`src/rtl/matmul_serial_param.sv`:
```
// N x N unsigned matrix multiply C = A x B through one shared MAC, one product per cycle.
// Build option MATMUL_SAT_EN: clamp oversized result elements to all ones instead of wrapping.
module matmul_serial_param #(
  parameter int N  = 3,
  parameter int DW = 8,
  parameter int OW = 16
) (
  input  logic              clk,
  input  logic              reset,
  input  logic              start,
  input  logic [N*N*DW-1:0] A_flat,
  input  logic [N*N*DW-1:0] B_flat,
  output logic [N*N*OW-1:0] C_flat,
  output logic              busy,
  output logic              done,
  output logic              overflow
);
  localparam int AW = 2*DW + $clog2(N);
  localparam int IW = $clog2(N);
  localparam int NE = N*N;
  localparam logic [IW-1:0] LAST = IW'(N-1);

  typedef enum logic [1:0] {S_IDLE, S_MAC, S_DONE} state_t;

  state_t              r_state, w_next;
  logic [NE*DW-1:0]    r_a, r_b;
  logic [NE*OW-1:0]    r_c;
  logic [AW-1:0]       r_acc;
  logic [IW-1:0]       r_i, r_j, r_k;
  logic                r_ovf;

  logic                w_accept, w_k_last, w_last_el;
  int                  w_aidx, w_bidx, w_cidx;
  logic [DW-1:0]       w_a_el, w_b_el;
  logic [AW-1:0]       w_acc_next;
  logic [OW-1:0]       w_conv;
  logic                w_ovf_el;

  assign w_accept  = start && (r_state == S_IDLE || r_state == S_DONE);
  assign w_k_last  = (r_k == LAST);
  assign w_last_el = w_k_last && (r_j == LAST) && (r_i == LAST);

  always_comb begin
    w_aidx = NE - 1 - (int'(r_i) * N + int'(r_k));
    w_bidx = NE - 1 - (int'(r_k) * N + int'(r_j));
    w_cidx = NE - 1 - (int'(r_i) * N + int'(r_j));
  end

  assign w_a_el     = r_a[w_aidx*DW +: DW];
  assign w_b_el     = r_b[w_bidx*DW +: DW];
  // AW leaves room for N full-scale products, so the sum can never wrap.
  assign w_acc_next = ((r_k == '0) ? '0 : r_acc) + AW'(w_a_el) * AW'(w_b_el);

  generate
    if (OW >= AW) begin : g_ext
      assign w_conv   = OW'(w_acc_next);
      assign w_ovf_el = 1'b0;
    end else begin : g_narrow
      assign w_ovf_el = |w_acc_next[AW-1:OW];
`ifdef MATMUL_SAT_EN
      assign w_conv   = w_ovf_el ? '1 : w_acc_next[OW-1:0];
`else
      assign w_conv   = w_acc_next[OW-1:0];
`endif
    end
  endgenerate

  always_ff @(posedge clk or negedge reset) begin
    if (!reset) r_state <= S_IDLE;
    else        r_state <= w_next;
  end

  always_comb begin
    w_next = r_state;
    case (r_state)
      S_IDLE:  if (w_accept) w_next = S_MAC;
      S_MAC:   if (w_last_el) w_next = S_DONE;
      S_DONE:  if (w_accept) w_next = S_MAC;
      default: w_next = S_IDLE;
    endcase
  end

  always_ff @(posedge clk or negedge reset) begin
    if (!reset) begin
      r_a   <= '0;
      r_b   <= '0;
      r_c   <= '0;
      r_acc <= '0;
      r_i   <= '0;
      r_j   <= '0;
      r_k   <= '0;
      r_ovf <= 1'b0;
    end else if (w_accept) begin
      r_a   <= A_flat;
      r_b   <= B_flat;
      r_c   <= '0;
      r_acc <= '0;
      r_i   <= '0;
      r_j   <= '0;
      r_k   <= '0;
      r_ovf <= 1'b0;
    end else if (r_state == S_MAC) begin
      r_acc <= w_acc_next;
      if (w_k_last) begin
        r_c[w_cidx*OW +: OW] <= w_conv;
        if (w_ovf_el) r_ovf <= 1'b1;
        r_k <= '0;
        if (r_j == LAST) begin
          r_j <= '0;
          r_i <= (r_i == LAST) ? '0 : r_i + 1'b1;
        end else begin
          r_j <= r_j + 1'b1;
        end
      end else begin
        r_k <= r_k + 1'b1;
      end
    end
  end

  assign C_flat   = r_c;
  assign overflow = r_ovf;
  assign busy     = (r_state == S_MAC);
  assign done     = (r_state == S_DONE);
endmodule

```
`config.mk`:
```
export PLATFORM = ihp-sg13g2
export DESIGN_NAME = matmul_serial_param
export DESIGN_NICKNAME = d
export VERILOG_FILES = /design/src/rtl/matmul_serial_param.sv
export SDC_FILE = /design/constraint.sdc
export NUM_CORES = 1
export LEC_CHECK = 0
export BUFFER_PORTS_ARGS = -buffer_cell sg13g2_buf_4
export CAP_MARGIN = 20
export CORE_ASPECT_RATIO = 0.7
export CORE_UTILIZATION = 55
export DETAILED_ROUTE_END_ITERATION = 10
export PLACE_DENSITY = 0.78
export SLEW_MARGIN = 5
export SYNTH_ARGS = -nofsm -noshare
export SYNTH_HDL_FRONTEND = slang
export SYNTH_SLANG_ARGS = --single-unit
export TNS_END_PERCENT = 50
```
`constraint.sdc`:
```
create_clock -name clk -period 4.8 [get_ports clk]
set_input_delay 0.48 -clock clk [delete_from_list [all_inputs] [get_ports clk]]
set_output_delay 0.48 -clock clk [all_outputs]
set_load 0.02 [all_outputs]
```
[After elaboration in Yosys (flattened, before gate mapping)]
Cells that the tools add are included.
Word-level totals
  output and inout bits: 147
  word-level logic and storage cells: 76
  input port bits: 147
  register bits: 315
Cells by class
  reductions and logical operators: 16
  multiply operators: 3
  shift operators: 4
  eq/ne operators: 7
  mux-type cells: 26
  add/sub/neg operators: 11
Operators with widths (number)
  2-to-1 mux 144 bit: 3
  bitwise mux 144 bit: 1
  variable shift 16 x 33 -> 144 bit (first input constant): 1
  indexed part select 16 x 33 -> 144 bit: 1
  indexed part select 72 x 32 -> 8 bit: 1
  indexed part select 72 x 9 -> 8 bit: 1
  2-to-1 mux 18 bit: 3
  negation 10 -> 33 bit: 1
  subtractor 5 x 29 -> 29 bit (first input constant): 1
  2-to-1 mux 2 bit: 14
  adder 18 x 16 -> 18 bit: 1
  multiplier 8 x 8 -> 16 bit: 1
  adder 4 x 2 -> 5 bit: 3
  subtractor 4 x 5 -> 6 bit (first input constant): 2
  == test 2 bit (second input constant): 4
  multiplier 2 x 2 -> 4 bit (second input constant): 2
  nonzero test 2 bit: 4
  adder 2 x 1 -> 2 bit (second input constant): 3
  AND reduction 3 bit: 2
  zero test 2 bit: 2
  2-to-1 mux 1 bit: 4
  != test 2 x 1 -> 1 bit (second input constant): 2
  case mux 2 bit (2 select lines): 1
  AND reduction 2 bit: 2
  other kinds (4): 7

[Depth between registers and ports, before layout]
Gate-level depths: netlist (run 1).
  word-level depth: 11
  depth in mapped cells: 32
  mapped depth without buffers: 21

[Least setup slack after synthesis (run 1)]
No wires, ideal clock.
  path kind: flip-flop to flip-flop
  from: reg r_k[0]
  to: reg r_c[142], in the netlist C_flat[142]
  buffers on the path: 8
  stages on the path, launching flop included: 30
  clock period less this slack: 3.580 ns
  setup time: 0.130 ns
  data required time: 4.670 ns
  path slack: 1.220 ns
  data arrival time: 3.450 ns
  path through: dfrbpq_1 > buf_16 > nor2b_1 > buf_4 > buf_4 > a221oi_1 > a21o_1 > a221oi_1 > buf_2 > nand2b_1 > xor2_1 > xor2_1 > xor2_1 > nand3_1 > and2_1 > buf_4 > or4_1 > a22oi_1 > o21ai_1 > buf_4 > or3_1 > a221oi_1 > o21ai_1 > buf_4 > a21oi_2 > mux2_2 > a21o_1 > and2_1 > buf_8 > o21ai_1
On the way
  word-level cells in the longest chain between the ends: 11
  elaborated cells on any way between the ends: 19
  classes of those cells: 5 x add/sub; 2 x mul; 1 x eq/ne; 3 x shift; 5 x mux; 3 x reduce/logical
Ends and longest elaborated chain
  start: declaration: RTL line 29  | logic [IW-1:0] r_i, r_j, r_k;
  start signal: assignment: RTL line 115  | r_k <= r_k + 1'b1;
  multiplier 2 x 2 -> 4 bit: RTL line 45  | w_bidx = NE - 1 - (int'(r_k) * N + int'(r_j));
  adder 4 x 2 -> 5 bit: RTL line 45
  subtractor 4 x 5 -> 6 bit: RTL line 45
  indexed part select 72 x 9 -> 8 bit: RTL line 50  | assign w_b_el = r_b[w_bidx*DW +: DW];
  multiplier 8 x 8 -> 16 bit: RTL line 52  | assign w_acc_next = ((r_k == '0) ? '0 : r_acc) + AW'(w_a_el) * AW'(w_b_el);
  adder 18 x 16 -> 18 bit: RTL line 52
  indexed part select 16 x 33 -> 144 bit: RTL line 105  | r_c[w_cidx*OW +: OW] <= w_conv;
  bitwise mux 144 bit: RTL line 105
  2-to-1 mux 144 bit: RTL line 104  | if (w_k_last) begin
  2-to-1 mux 144 bit: RTL line 102  | end else if (r_state == S_MAC) begin
  2-to-1 mux 144 bit: RTL line 93  | end else if (w_accept) begin
  end signal: indexed assignment: RTL line 105
  end: declaration: RTL line 27  | logic [NE*OW-1:0] r_c;
Parallel ways exist; a longest one is shown, timed or not. The select of a mux whose other input is x is not followed.
A chain may end at the register's enable or synchronous reset.

[Final worst setup path (run 1)]
  from: reg r_j[0]
  to: reg r_c[78], in the netlist C_flat[78]
On the way
  word-level cells in the longest chain between the ends: 10
  elaborated cells on any way between the ends: 14
  classes of those cells: 6 x add/sub; 1 x mul; 3 x shift; 4 x mux
Ends and longest elaborated chain
  start: declaration: RTL line 29
  start signal: assignment: RTL line 112  | r_j <= r_j + 1'b1;
  adder 4 x 2 -> 5 bit: RTL line 45
  subtractor 4 x 5 -> 6 bit: RTL line 45
  indexed part select 72 x 9 -> 8 bit: RTL line 50
  multiplier 8 x 8 -> 16 bit: RTL line 52
  adder 18 x 16 -> 18 bit: RTL line 52
  indexed part select 16 x 33 -> 144 bit: RTL line 105
  bitwise mux 144 bit *: RTL line 105
  2-to-1 mux 144 bit *: RTL line 104
  2-to-1 mux 144 bit *: RTL line 102
  2-to-1 mux 144 bit *: RTL line 93
Every way passes the cells marked *; elsewhere a longest branch is shown, timed or not. The select of a mux whose other input is x is not followed.

==> results.rst, run 1 <==
.. list-table::
   :header-rows: 1

   * - Metric
     - Value
   * - Clock sink total
     - 315
   * - Per-cell routed wire length
     - 33.13 um
   * - Root buffer cell
     - buf_16
   * - Vertical die dimension
     - 245.1 um
   * - Final worst clock skew
     - 0.01062 ns
   * - Xor/xnor share of the synthesized area
     - 0.04895
   * - Number of standard cells after synthesis
     - 2,142
   * - Pins over their fanout limit
     - 0
   * - Largest delay share family, worst path
     - compound AO/OA/AOI/OAI gates
   * - Cell area after synthesis
     - 0.03469 mm^2
   * - Maximum number of pins on one net before global-route repair
     - 9
   * - Terminating pin of the worst hold path
     - C_flat[112]
   * - Register clock-pin slew on the reported worst setup and hold paths
     - 0.02 ns
   * - Hold path depth
     - 2
   * - CP required
     - 4.91 ns
   * - Number of top-level design ports
     - 294
   * - Critical path start-end classification
     - reg2reg
   * - Global-route wire length before repair
     - 126,900 um
   * - DRC violation total after the first TritonRoute iteration
     - 1,316
   * - CTS H-Tree Depth
     - 3
   * - Post-synth net total
     - 2,289
   * - Achievable frequency
     - 216.8 MHz
   * - Share of synthesized area spent on multiplexers
     - 0.08389
   * - Slowest cell on the critical path
     - a221oi_1
   * - Complex-gate fraction of the synthesized area
     - 0.1561
   * - Final setup slack of the worst path
     - 0.1883 ns
   * - Routed Antenna Nets
     - 0
   * - Hold Fails Final Rpt
     - 0
   * - Max-Slew Margin vs Limit
     - 0.7434
   * - Run status
     - finished, final reports clean
   * - Max Buffers Root-to-Sink
     - 3
   * - Endpoint of the worst-slack reg-to-reg timing path
     - C_flat[78]
   * - Total wire length after detailed routing
     - 84,390 um
   * - Vias in the first global route
     - 17,170
   * - Area growth from synthesis to layout
     - 18.41%
   * - Width of the die
     - 335.2 um
   * - Startpoint of the worst register-to-register path
     - r_j[0]
   * - Most frequent cells in the layout
     - dfrbpq_1, buf_4, o21ai_1, buf_1, nand3_1
   * - Most frequent standard cell in the layout excluding fill and tap cells
     - dfrbpq_1
   * - Cell type with the largest total area after synthesis
     - dfrbpq_1
   * - Number of iterations in the first detailed-routing pass
     - 5
   * - #FFs+latches synth
     - 315
   * - Total number of vias
     - 17,610
   * - Starting utilization of the core area
     - 0.5571
   * - Share of Yosys cell area claimed by the top area cell type
     - 0.4448
   * - Most frequent CP cell
     - buf_1
   * - Launching element type of the critical path
     - flip-flop
   * - Count of cell instances traversed by the critical path
     - 26
   * - Depth of the worst register-to-register path
     - 26
   * - Hpwl dp
     - 67,740 um
   * - Antenna diode count
     - 0
   * - DR DRC count
     - 0
   * - Largest cells by area after synthesis
     - dfrbpq_1, mux2_1, o21ai_1, nand3_1, xnor2_1
   * - Combinational family with the most area after synthesis
     - simple AND/OR/NAND/NOR gates
   * - CTS tree
     - done
   * - Max-slew violations
     - 0
   * - Final instance count without filler cells
     - 2,547
   * - Buffers & Inverters on Critical Path
     - 6
   * - Type of the most critical hold path
     - reg2reg
   * - Number of placed instances, taps included
     - 2,450
   * - Gr usage total
     - 0.1296
   * - Period minus WS final
     - 4.612 ns
   * - Pre-CTS worst setup slack
     - 0.04928 ns
   * - # port buffers
     - 293
   * - Synth Warn #
     - 1
   * - Overall overflow remaining after global route
     - 0
   * - Fraction of layout instances using a drive strength above 1
     - 0.1578
   * - Core Region
     - 0.06227 mm^2
   * - Row count
     - 55
   * - Fill cell instance count of the final layout
     - 2,995
   * - Total of max-cap violations
     - 0
   * - Number of antenna violations at the first check in global routing
     - 0
   * - Utilization of the core after routing
     - 0.6597
   * - Tap cells
     - 0
   * - Average cell area after synthesis
     - 16.20 um^2
   * - Average vias per placed instance
     - 6.913
   * - Number of clock buffers inserted by TritonCTS
     - 49
   * - Share of the clock period used by the worst path after layout
     - 0.9608
   * - Distinct cell type count after synthesis
     - 41
   * - Tightest Pin Transition
     - 0.6435 ns
   * - Area share of and/or/nand/nor cells after synthesis
     - 0.1872
   * - Critical Path AT
     - 4.72 ns
   * - Total of endpoints with negative setup slack in the final report
     - 0
   * - Crit-path max cell delay
     - 0.42 ns
   * - Final Net Count
     - 2,695
   * - Flip-flop cell with the highest count after synthesis
     - dfrbpq_1
   * - Max Fanout on Critical Path
     - 8
   * - Clock network latency to the later pin of the worst-skew pair
     - 0.27 ns
   * - R2r setup slk
     - 0.19 ns
   * - Critical path capture point type
     - flip-flop
   * - Share of the yosys chip area belonging to registers
     - 0.4448
   * - Placer congestion estimate
     - 0.5612
   * - Start point of the worst hold path
     - C_flat[112]
   * - Die outline area
     - 0.08216 mm^2
## worst reg2reg max path, stage by stage, from the launching register on
cell and delay (ns):
dfrbpq_1 0.27, buf_1 0.18, buf_1 0.18, mux2_1 0.22, a221oi_1 0.42, nand2_2 0.29
buf_1 0.19, nand2_1 0.09, or2_1 0.09, a22oi_1 0.09, xnor2_1 0.22, o21ai_1 0.15
and2_1 0.12, or4_1 0.20, a22oi_1 0.18, o21ai_1 0.10, buf_2 0.12, buf_1 0.08
and4_1 0.09, nor4_2 0.21, a21oi_2 0.15, a21oi_2 0.10, mux2_2 0.20, a21o_1 0.13
and2_1 0.09, buf_2 0.14, o21ai_1 0.14
## timing repair
action	4_1_cts	5_1_grt
hold buffers	0	0
setup buffers	0	47
setup endpoints to repair	0	51
gates resized for setup	0	9
## state kept, by name, summed over array words and instances, names as in the netlist
| name | cells |
|---|---|
| r_b | 72 |
| C_flat | 144 |
| r_i | 2 |
| r_j | 2 |
| r_acc | 18 |
| r_state | 2 |
| overflow | 1 |
| r_a | 72 |
| r_k | 2 |
## layout make-up
cell class / instances / area, um^2 / share of cell area
Clock buffer: 50 / 2268 / 0.05521
Inverter: 39 / 219.5 / 0.005344
Multi-Input combinational cell: 1540 / 16540 / 0.4027
Sequential cell: 315 / 15430 / 0.3756
Timing Repair Buffer: 603 / 6617 / 0.1611
## synthesized netlist by cell type (2+ instances only)
library cell,instances
dfrbpq_1,315
o21ai_1,283
nand3_1,197
nand2_1,165
mux2_1,153
buf_1,148
nor2_1,99
a21oi_1,92
xnor2_1,86
a21o_1,61
a22oi_1,54
buf_2,53
nand2b_1,51
a221oi_1,42
and2_1,40
inv_1,37
or2_1,33
nor2b_1,31
xor2_1,31
buf_4,23
buf_8,21
nor3_1,21
nand3b_1,20
nand4_1,19
and3_1,12
or3_1,10
and4_1,8
nor4_1,5
or4_1,5
nand2_2,4
nor2b_2,4
a21oi_2,3
buf_16,3
mux4_1,3
nor3_2,3
nor4_2,2
## routing by layer
layer | up-vias | GRT usage | wire length [um]
Metal4 | 69 | 0.004040 | 3848
Metal3 | 728 | 0.2107 | 37830
Metal1 | 8536 | - | -
Metal5 | - | 0.002504 | 809
Metal2 | 8275 | 0.3097 | 41900
## per-stage QoR
stage	hold slack [ns]	instance area [um^2]	TNS, ns
after global routing	0.2996	41080	-0.1089
after floorplan	0.2616	34690	0
final	0.2888	41080	0
after detailed placement	0.2788	38360	0
after CTS	0.2854	40630	0
after global placement	0.2735	38360	0
## kinds of logic (layout without fill, tap and decap cells)
logic type	Yosys count	in the layout
AO/OA/AOI/OAI	535	535
XOR/XNOR	117	117
buffers and inverters	287	692
flip-flops	315	315
multiplexers	157	157
AND/OR/NAND/NOR	731	731
## how the worst max path moves through the flow
stage / start / end / slack [ns]
floorplan: r_k[0] / C_flat[142] / 1.22
global placement: r_k[1] / C_flat[62] / 0.22
detailed placement: r_j[0] / C_flat[30] / 0.05
CTS: r_j[0] / C_flat[78] / 0.006
global route: r_k[0] / C_flat[78] / -0.04
finish: r_j[0] / C_flat[78] / 0.19
Power of run 1 is left out: the tool's default activity adds up to more than one toggle a clock period on the data nets, which glitch-free logic cannot reach.
==> inputs of run 2 (changes only) <==
--- a/config.mk
+++ b/config.mk
@@ -8,9 +8,8 @@
 export BUFFER_PORTS_ARGS = -buffer_cell sg13g2_buf_4
 export CAP_MARGIN = 20
 export CORE_ASPECT_RATIO = 0.7
-export CORE_UTILIZATION = 55
+export CORE_UTILIZATION = 40
 export DETAILED_ROUTE_END_ITERATION = 10
-export PLACE_DENSITY = 0.78
 export SLEW_MARGIN = 5
 export SYNTH_ARGS = -nofsm -noshare
 export SYNTH_HDL_FRONTEND = slang
==> run 2 against run 1 <==
Worst hold slack improved by 0.00087 ns. Fmax down 0.88%. Final cell count hardly changed. Setup slack got worse by 0.041 ns.
==> results.rst, run 2 (synthesized netlist as in run 1, its figures left out) <==
.. list-table::
   :header-rows: 1

   * - Metric
     - Value
   * - Run status
     - finished, final reports clean
   * - Overall overflow remaining after global route
     - 0 (unchanged)
   * - Clock network latency to the later pin of the worst-skew pair
     - 0.27 ns (about the same)
   * - Critical Path AT
     - 4.78 ns (+0.06 ns)
   * - Period minus WS final
     - 4.653 ns (+0.04091 ns)
   * - Starting utilization of the core area
     - 0.4081 (-0.1490)
   * - DR DRC count
     - 0 (unchanged)
   * - Achievable frequency
     - 214.9 MHz (-0.88%)
   * - Hpwl dp
     - 72,460 um (+7.0%)
   * - Max Buffers Root-to-Sink
     - 3 (unchanged)
   * - Type of the most critical hold path
     - reg2reg
   * - Number of iterations in the first detailed-routing pass
     - 5 (unchanged)
   * - Row count
     - 64 (+16%)
   * - CTS H-Tree Depth
     - 3 (unchanged)
   * - Average vias per placed instance
     - 6.735 (-2.6%)
   * - Final setup slack of the worst path
     - 0.1474 ns (-0.04091 ns)
   * - Most frequent standard cell in the layout excluding fill and tap cells
     - dfrbpq_1
   * - Root buffer cell
     - buf_16
   * - Core Region
     - 0.08500 mm^2 (+37%)
   * - CP required
     - 4.93 ns (+0.02 ns)
   * - Gr usage total
     - 0.1015 (-0.02810)
   * - Number of top-level design ports
     - 294 (unchanged)
   * - Critical path start-end classification
     - reg2reg
   * - Global-route wire length before repair
     - 129,800 um (+2.3%)
   * - Width of the die
     - 387 um (+15%)
   * - Start point of the worst hold path
     - C_flat[77]
   * - Most frequent CP cell
     - buf_1
   * - Fraction of layout instances using a drive strength above 1
     - 0.1538 (-0.004047)
   * - Fill cell instance count of the final layout
     - 4,823 (+61%)
   * - Max-Slew Margin vs Limit
     - 0.6909 (-0.05250)
   * - Area growth from synthesis to layout
     - 18.36% (about the same)
   * - Tap cells
     - 0 (unchanged)
   * - Antenna diode count
     - 0 (unchanged)
   * - Register clock-pin slew on the reported worst setup and hold paths
     - 0.03 ns (about the same)
   * - Pre-CTS worst setup slack
     - 0.2029 ns (+0.1537 ns)
   * - Max Fanout on Critical Path
     - 8 (unchanged)
   * - # port buffers
     - 293 (unchanged)
   * - DRC violation total after the first TritonRoute iteration
     - 926 (-30%)
   * - Flip-flop count of the largest register, all copies and words added
     - 144 (unchanged)
   * - Share of the clock period used by the worst path after layout
     - 0.9693 (+0.008524)
   * - Vertical die dimension
     - 281.4 um (+15%)
   * - Slowest cell on the critical path
     - a221oi_1
   * - Die outline area
     - 0.1089 mm^2 (+33%)
   * - Vias in the first global route
     - 17,360 (+1.1%)
   * - Number of antenna violations at the first check in global routing
     - 0 (unchanged)
   * - Hold Fails Final Rpt
     - 0 (unchanged)
   * - Startpoint of the worst register-to-register path
     - r_k[0]
   * - Crit-path max cell delay
     - 0.37 ns (-0.05 ns)
   * - Routed Antenna Nets
     - 0 (unchanged)
   * - Number of clock buffers inserted by TritonCTS
     - 49 (unchanged)
   * - Fin Setup TNS
     - 0 ns (unchanged)
   * - Hold path depth
     - 2 (unchanged)
   * - Critical path capture point type
     - flip-flop
   * - Most frequent cells in the layout
     - dfrbpq_1, buf_4, buf_1, o21ai_1, nand3_1
   * - R2r setup slk
     - 0.15 ns (-0.04 ns)
   * - Terminating pin of the worst hold path
     - C_flat[77]
   * - Total wire length after detailed routing
     - 88,340 um (+4.7%)
   * - Maximum number of pins on one net before global-route repair
     - 9 (unchanged)
   * - Total of max-cap violations
     - 0 (unchanged)
   * - Per-cell routed wire length
     - 34.66 um (+4.6%)
   * - Pins over their fanout limit
     - 0 (unchanged)
   * - CTS tree
     - done
   * - Launching element type of the critical path
     - flip-flop
   * - Total number of vias
     - 17,170 (-2.5%)
   * - Final Net Count
     - 2,696 (+0.037%)
   * - WL Metal4
     - 2860 um (-26%)
   * - Placer congestion estimate
     - 0.5286 (-5.8%)
   * - Depth of the worst register-to-register path
     - 26 (unchanged)
   * - Tightest Pin Transition
     - 0.7751 ns (+0.1316 ns)
   * - Total of endpoints with negative setup slack in the final report
     - 0 (unchanged)
   * - Max-slew violations
     - 0 (unchanged)
   * - Metal3 WL
     - 42,220 um (+12%)
   * - Endpoint of the worst-slack reg-to-reg timing path
     - C_flat[142]
   * - Final worst clock skew
     - 0.006237 ns (-0.004379 ns)
   * - Clock sink total
     - 315 (unchanged)
   * - Routed Metal2 length
     - 43,060 um (+2.8%)
[run 2: cell types whose count changed in the layout (fill, tap and decap cells not counted), moves of 2 or more]
cell,change
buf_4,+3
nor2b_1,-2
buf_1,+8
buf_2,-11
nor2b_2,+2
[run 2: what timing repair did]
action	in CTS	in global routing
resized for setup	0	3
hold buffers	0	0
endpoints found under the setup margin	0	44
setup buffers	0	20
[run 2: worst max-delay path, delay by kind of cell, from the launching register on]
family	cells	cell delay, ns
multiplexers	1	0.20
AO/OA/AOI/OAI	7	1.25
XOR/XNOR	5	1.00
flip-flops	1	0.29
AND/OR/NAND/NOR	7	0.94
buffers and inverters	6	0.84
[run 2: cell type report]
| class | instances | area, um^2 | area share |
|---|---|---|---|
| clock inverters | 2 | 16.33 | 0.0003977 |
| repair buffers | 604 | 6643 | 0.1618 |
| inverters | 39 | 219.5 | 0.005347 |
| clock buffers | 49 | 2223 | 0.05413 |
| multi-input cells | 1540 | 16530 | 0.4025 |
| flip-flops and latches | 315 | 15430 | 0.3758 |
[run 2: how the worst max path moves through the flow]
stage	start	endpoint
global placement	r_i[1]	C_flat[142]
global route	r_j[1]	C_flat[126]
floorplan	r_k[0]	C_flat[142]
finish	r_k[0]	C_flat[142]
CTS	r_k[1]	C_flat[126]
detailed placement	r_k[1]	C_flat[62]
[run 2: routing by layer]
layer | part of all wire | vias up | track usage
Metal1 | - | 8533 | -
Metal2 | 0.49 | 8069 | 0.2278
Metal5 | 0.0023 | - | 0.00009423
Metal4 | 0.032 | 29 | 0.002244
Metal3 | 0.48 | 536 | 0.1793
[run 2: stage by stage]
step	hold slack, ns	std cells	util	instance area [um^2]
2_1_floorplan	0.2616	2142	-	34690
3_3_place_gp	0.2810	2478	0.4543	38610
3_5_place_dp	0.2812	2478	0.4543	38610
4_1_cts	0.2920	2529	0.4806	40850
5_1_grt	0.3056	2549	0.4831	41060
6_report	0.2897	2549	0.4831	41060
Power of run 2 is left out for the same reason.
==> inputs of run 3 (changes only) <==
--- a/config.mk
+++ b/config.mk
@@ -10,6 +10,7 @@
 export CORE_ASPECT_RATIO = 0.7
 export CORE_UTILIZATION = 40
 export DETAILED_ROUTE_END_ITERATION = 10
+export REMOVE_ABC_BUFFERS = 1
 export SLEW_MARGIN = 5
 export SYNTH_ARGS = -nofsm -noshare
 export SYNTH_HDL_FRONTEND = slang
==> run 3 against run 2 <==
Non-clock buffer count increased by 16. Global-route usage decreased by 0.51 points. Final area increased by 0.45%. Highest routed layer unchanged. Sequential share of layout area decreased by 0.17 points. Register-to-register slack improved by 0.10 ns. Routed wire length decreased by 4.7%. Utilization increased by 0.22 points. Count of clock-buffer cells in the layout increased by 1. Critical endpoint is now C_flat[94]. Clock skew increased by 0.0011 ns. Critical path depth increased by 2. Die area unchanged. Final cell count increased by 0.59%.
==> results.rst, run 3 (synthesized netlist as in run 1, its figures left out) <==
.. list-table::
   :header-rows: 1

   * - Metric
     - Value
   * - Run status
     - finished, final reports clean
   * - Cell area reported after detailed placement
     - 0.03845 mm^2 (-0.42%)
   * - Fraction of layout instances using a drive strength above 1
     - 0.1607 (+0.006901)
   * - Placer congestion estimate
     - 0.5256 (-0.57%)
   * - Flip-flop count of the largest register, all copies and words added
     - 144 (unchanged)
   * - Routed Antenna Nets
     - 0 (unchanged)
   * - CP required
     - 4.93 ns (about the same)
   * - Global-route wire length before repair
     - 125,400 um (-3.4%)
   * - Share of the clock period used by the worst path after layout
     - 0.9480 (-0.02130)
   * - Final Net Count
     - 2,712 (+0.59%)
   * - Startpoint of the worst register-to-register path
     - r_k[0]
   * - Total of max-cap violations
     - 0 (unchanged)
   * - Critical Path Source
     - r_k[0]
   * - Start point of the worst hold path
     - r_acc[8]
   * - Row count
     - 64 (unchanged)
   * - Hold path depth
     - 2 (unchanged)
   * - Critical Path AT
     - 4.68 ns (-0.10 ns)
   * - Root buffer cell
     - buf_16
   * - Max Fanout on Critical Path
     - 8 (unchanged)
   * - Number of antenna violations at the first check in global routing
     - 0 (unchanged)
   * - Hold Fails Final Rpt
     - 0 (unchanged)
   * - Gr usage total
     - 0.09639 (-0.005103)
   * - Clock network latency to the later pin of the worst-skew pair
     - 0.27 ns (about the same)
   * - Crit-path max cell delay
     - 0.28 ns (-0.09 ns)
   * - Period minus WS final
     - 4.550 ns (-0.1022 ns)
   * - # port buffers
     - 293 (unchanged)
   * - Clock sink total
     - 315 (unchanged)
   * - DRC violation total after the first TritonRoute iteration
     - 930 (+0.43%)
   * - Max-Slew Margin vs Limit
     - 0.6330 (-0.05786)
   * - Most frequent standard cell in the layout excluding fill and tap cells
     - dfrbpq_1
   * - Starting utilization of the core area
     - 0.4081 (unchanged)
   * - Depth of the worst register-to-register path
     - 28 (+7.7%)
   * - Die outline area
     - 0.1089 mm^2 (unchanged)
   * - Slowest cell on the critical path
     - dfrbpq_1
   * - Width of the die
     - 387 um (unchanged)
   * - CTS H-Tree Depth
     - 3 (unchanged)
   * - Tap cells
     - 0 (unchanged)
   * - Number of iterations in the first detailed-routing pass
     - 4 (-1)
   * - DR DRC count
     - 0 (unchanged)
   * - R2r setup slk
     - 0.25 ns (+0.10 ns)
   * - Terminating pin of the worst hold path
     - r_acc[8]
   * - Most frequent cells in the layout
     - dfrbpq_1, buf_4, buf_1, o21ai_1, nand3_1
   * - CTS tree
     - done
   * - Critical path capture point type
     - flip-flop
   * - Launching element type of the critical path
     - flip-flop
   * - Overall overflow remaining after global route
     - 0 (unchanged)
   * - Max Buffers Root-to-Sink
     - 3 (unchanged)
   * - Vias in the first global route
     - 17,270 (-0.51%)
   * - Type of the most critical hold path
     - reg2reg
   * - Most frequent CP cell
     - buf_1
   * - Vertical die dimension
     - 281.4 um (unchanged)
   * - Hpwl dp
     - 68,170 um (-5.9%)
   * - Achievable frequency
     - 219.8 MHz (+2.2%)
   * - Total wire length after detailed routing
     - 84,210 um (-4.7%)
   * - Area growth from synthesis to layout
     - 18.89%
   * - Total of endpoints with negative setup slack in the final report
     - 0 (unchanged)
   * - Maximum number of pins on one net before global-route repair
     - 9 (unchanged)
   * - Antenna diode count
     - 0 (unchanged)
   * - Per-cell routed wire length
     - 32.84 um (-5.2%)
   * - Tightest Pin Transition
     - 0.9202 ns (+0.1451 ns)
   * - Max-slew violations
     - 0 (unchanged)
   * - Number of clock buffers inserted by TritonCTS
     - 49 (unchanged)
   * - Register clock-pin slew on the reported worst setup and hold paths
     - 0.03 ns (about the same)
   * - Final design instance area without fill
     - 0.04125 mm^2 (+0.45%)
   * - Pins over their fanout limit
     - 0 (unchanged)
   * - Average vias per placed instance
     - 6.581 (-2.3%)
   * - Final worst clock skew
     - 0.007311 ns (+0.001074 ns)
   * - Critical path start-end classification
     - reg2reg
   * - Core Region
     - 0.08500 mm^2 (unchanged)
   * - Number of top-level design ports
     - 294 (unchanged)
   * - Total number of vias
     - 16,870 (-1.7%)
   * - Endpoint of the worst-slack reg-to-reg timing path
     - C_flat[94]
[run 3: changes by cell type in the layout (fill, tap and decap cells not counted), moves of 2 or more]
| cell | change |
|---|---|
| nor2_2 | +2 |
| nor2_1 | -2 |
| buf_4 | -2 |
| buf_2 | +16 |
| buf_1 | +2 |
[run 3: worst max path at each step]
stage,depth (start not counted),endpoint
2_1_floorplan,4,r_k[1]
3_3_place_gp,25,C_flat[46]
3_5_place_dp,24,C_flat[46]
4_1_cts,27,C_flat[94]
5_1_grt,28,C_flat[14]
6_report,28,C_flat[94]
[run 3: worst max-delay path, delay by kind of cell, from the launching register on]
| family | cells | cell delay, ns |
|---|---|---|
| flops | 1 | 0.28 |
| mux | 1 | 0.20 |
| compound gates | 10 | 1.25 |
| simple gates | 5 | 0.80 |
| buf+inv | 7 | 0.97 |
| xor+xnor | 5 | 0.92 |
[run 3: per-stage QoR]
step / setup WS (ns) / hold WS [ns] / cells / utilization / TNS, ns
final: 0.2497 / 0.2883 / 2564 / 0.4853 / 0
after global routing: -0.05961 / 0.3036 / 2564 / 0.4853 / -0.3277
after CTS: 0.02446 / 0.2910 / 2510 / 0.4793 / 0
after detailed placement: -0.01786 / 0.2826 / 2458 / 0.4523 / -0.04547
after global placement: 0.1986 / 0.2777 / 2458 / 0.4523 / 0
after floorplan: -1.996 / 0.2616 / 1894 / - / -189.92
[run 3: cell type report]
class	count	area [um^2]
fillers	4942	43750
multi-input cells	1540	16550
flip-flops and latches	315	15430
repair buffers	620	6773
clock buffers	50	2268
inverters	39	219.5
[run 3: layer usage]
| layer | global-route usage | up-vias | wire length [um] |
|---|---|---|---|
| Metal5 | 0.001225 | - | 317 |
| Metal4 | 0.0004944 | 10 | 2098 |
| Metal3 | 0.1694 | 425 | 39870 |
| Metal2 | 0.2177 | 7900 | 41920 |
| Metal1 | - | 8539 | - |
[run 3: what timing repair did]
action / 4_1_cts / 5_1_grt
cloned: 0 / 0
pin swaps: 1 / 31
setup endpoints to repair: 8 / 48
setup buffers: 2 / 54
gates resized for setup: 0 / 18
hold buffers: 0 / 0
Power of run 3 is left out for the same reason.
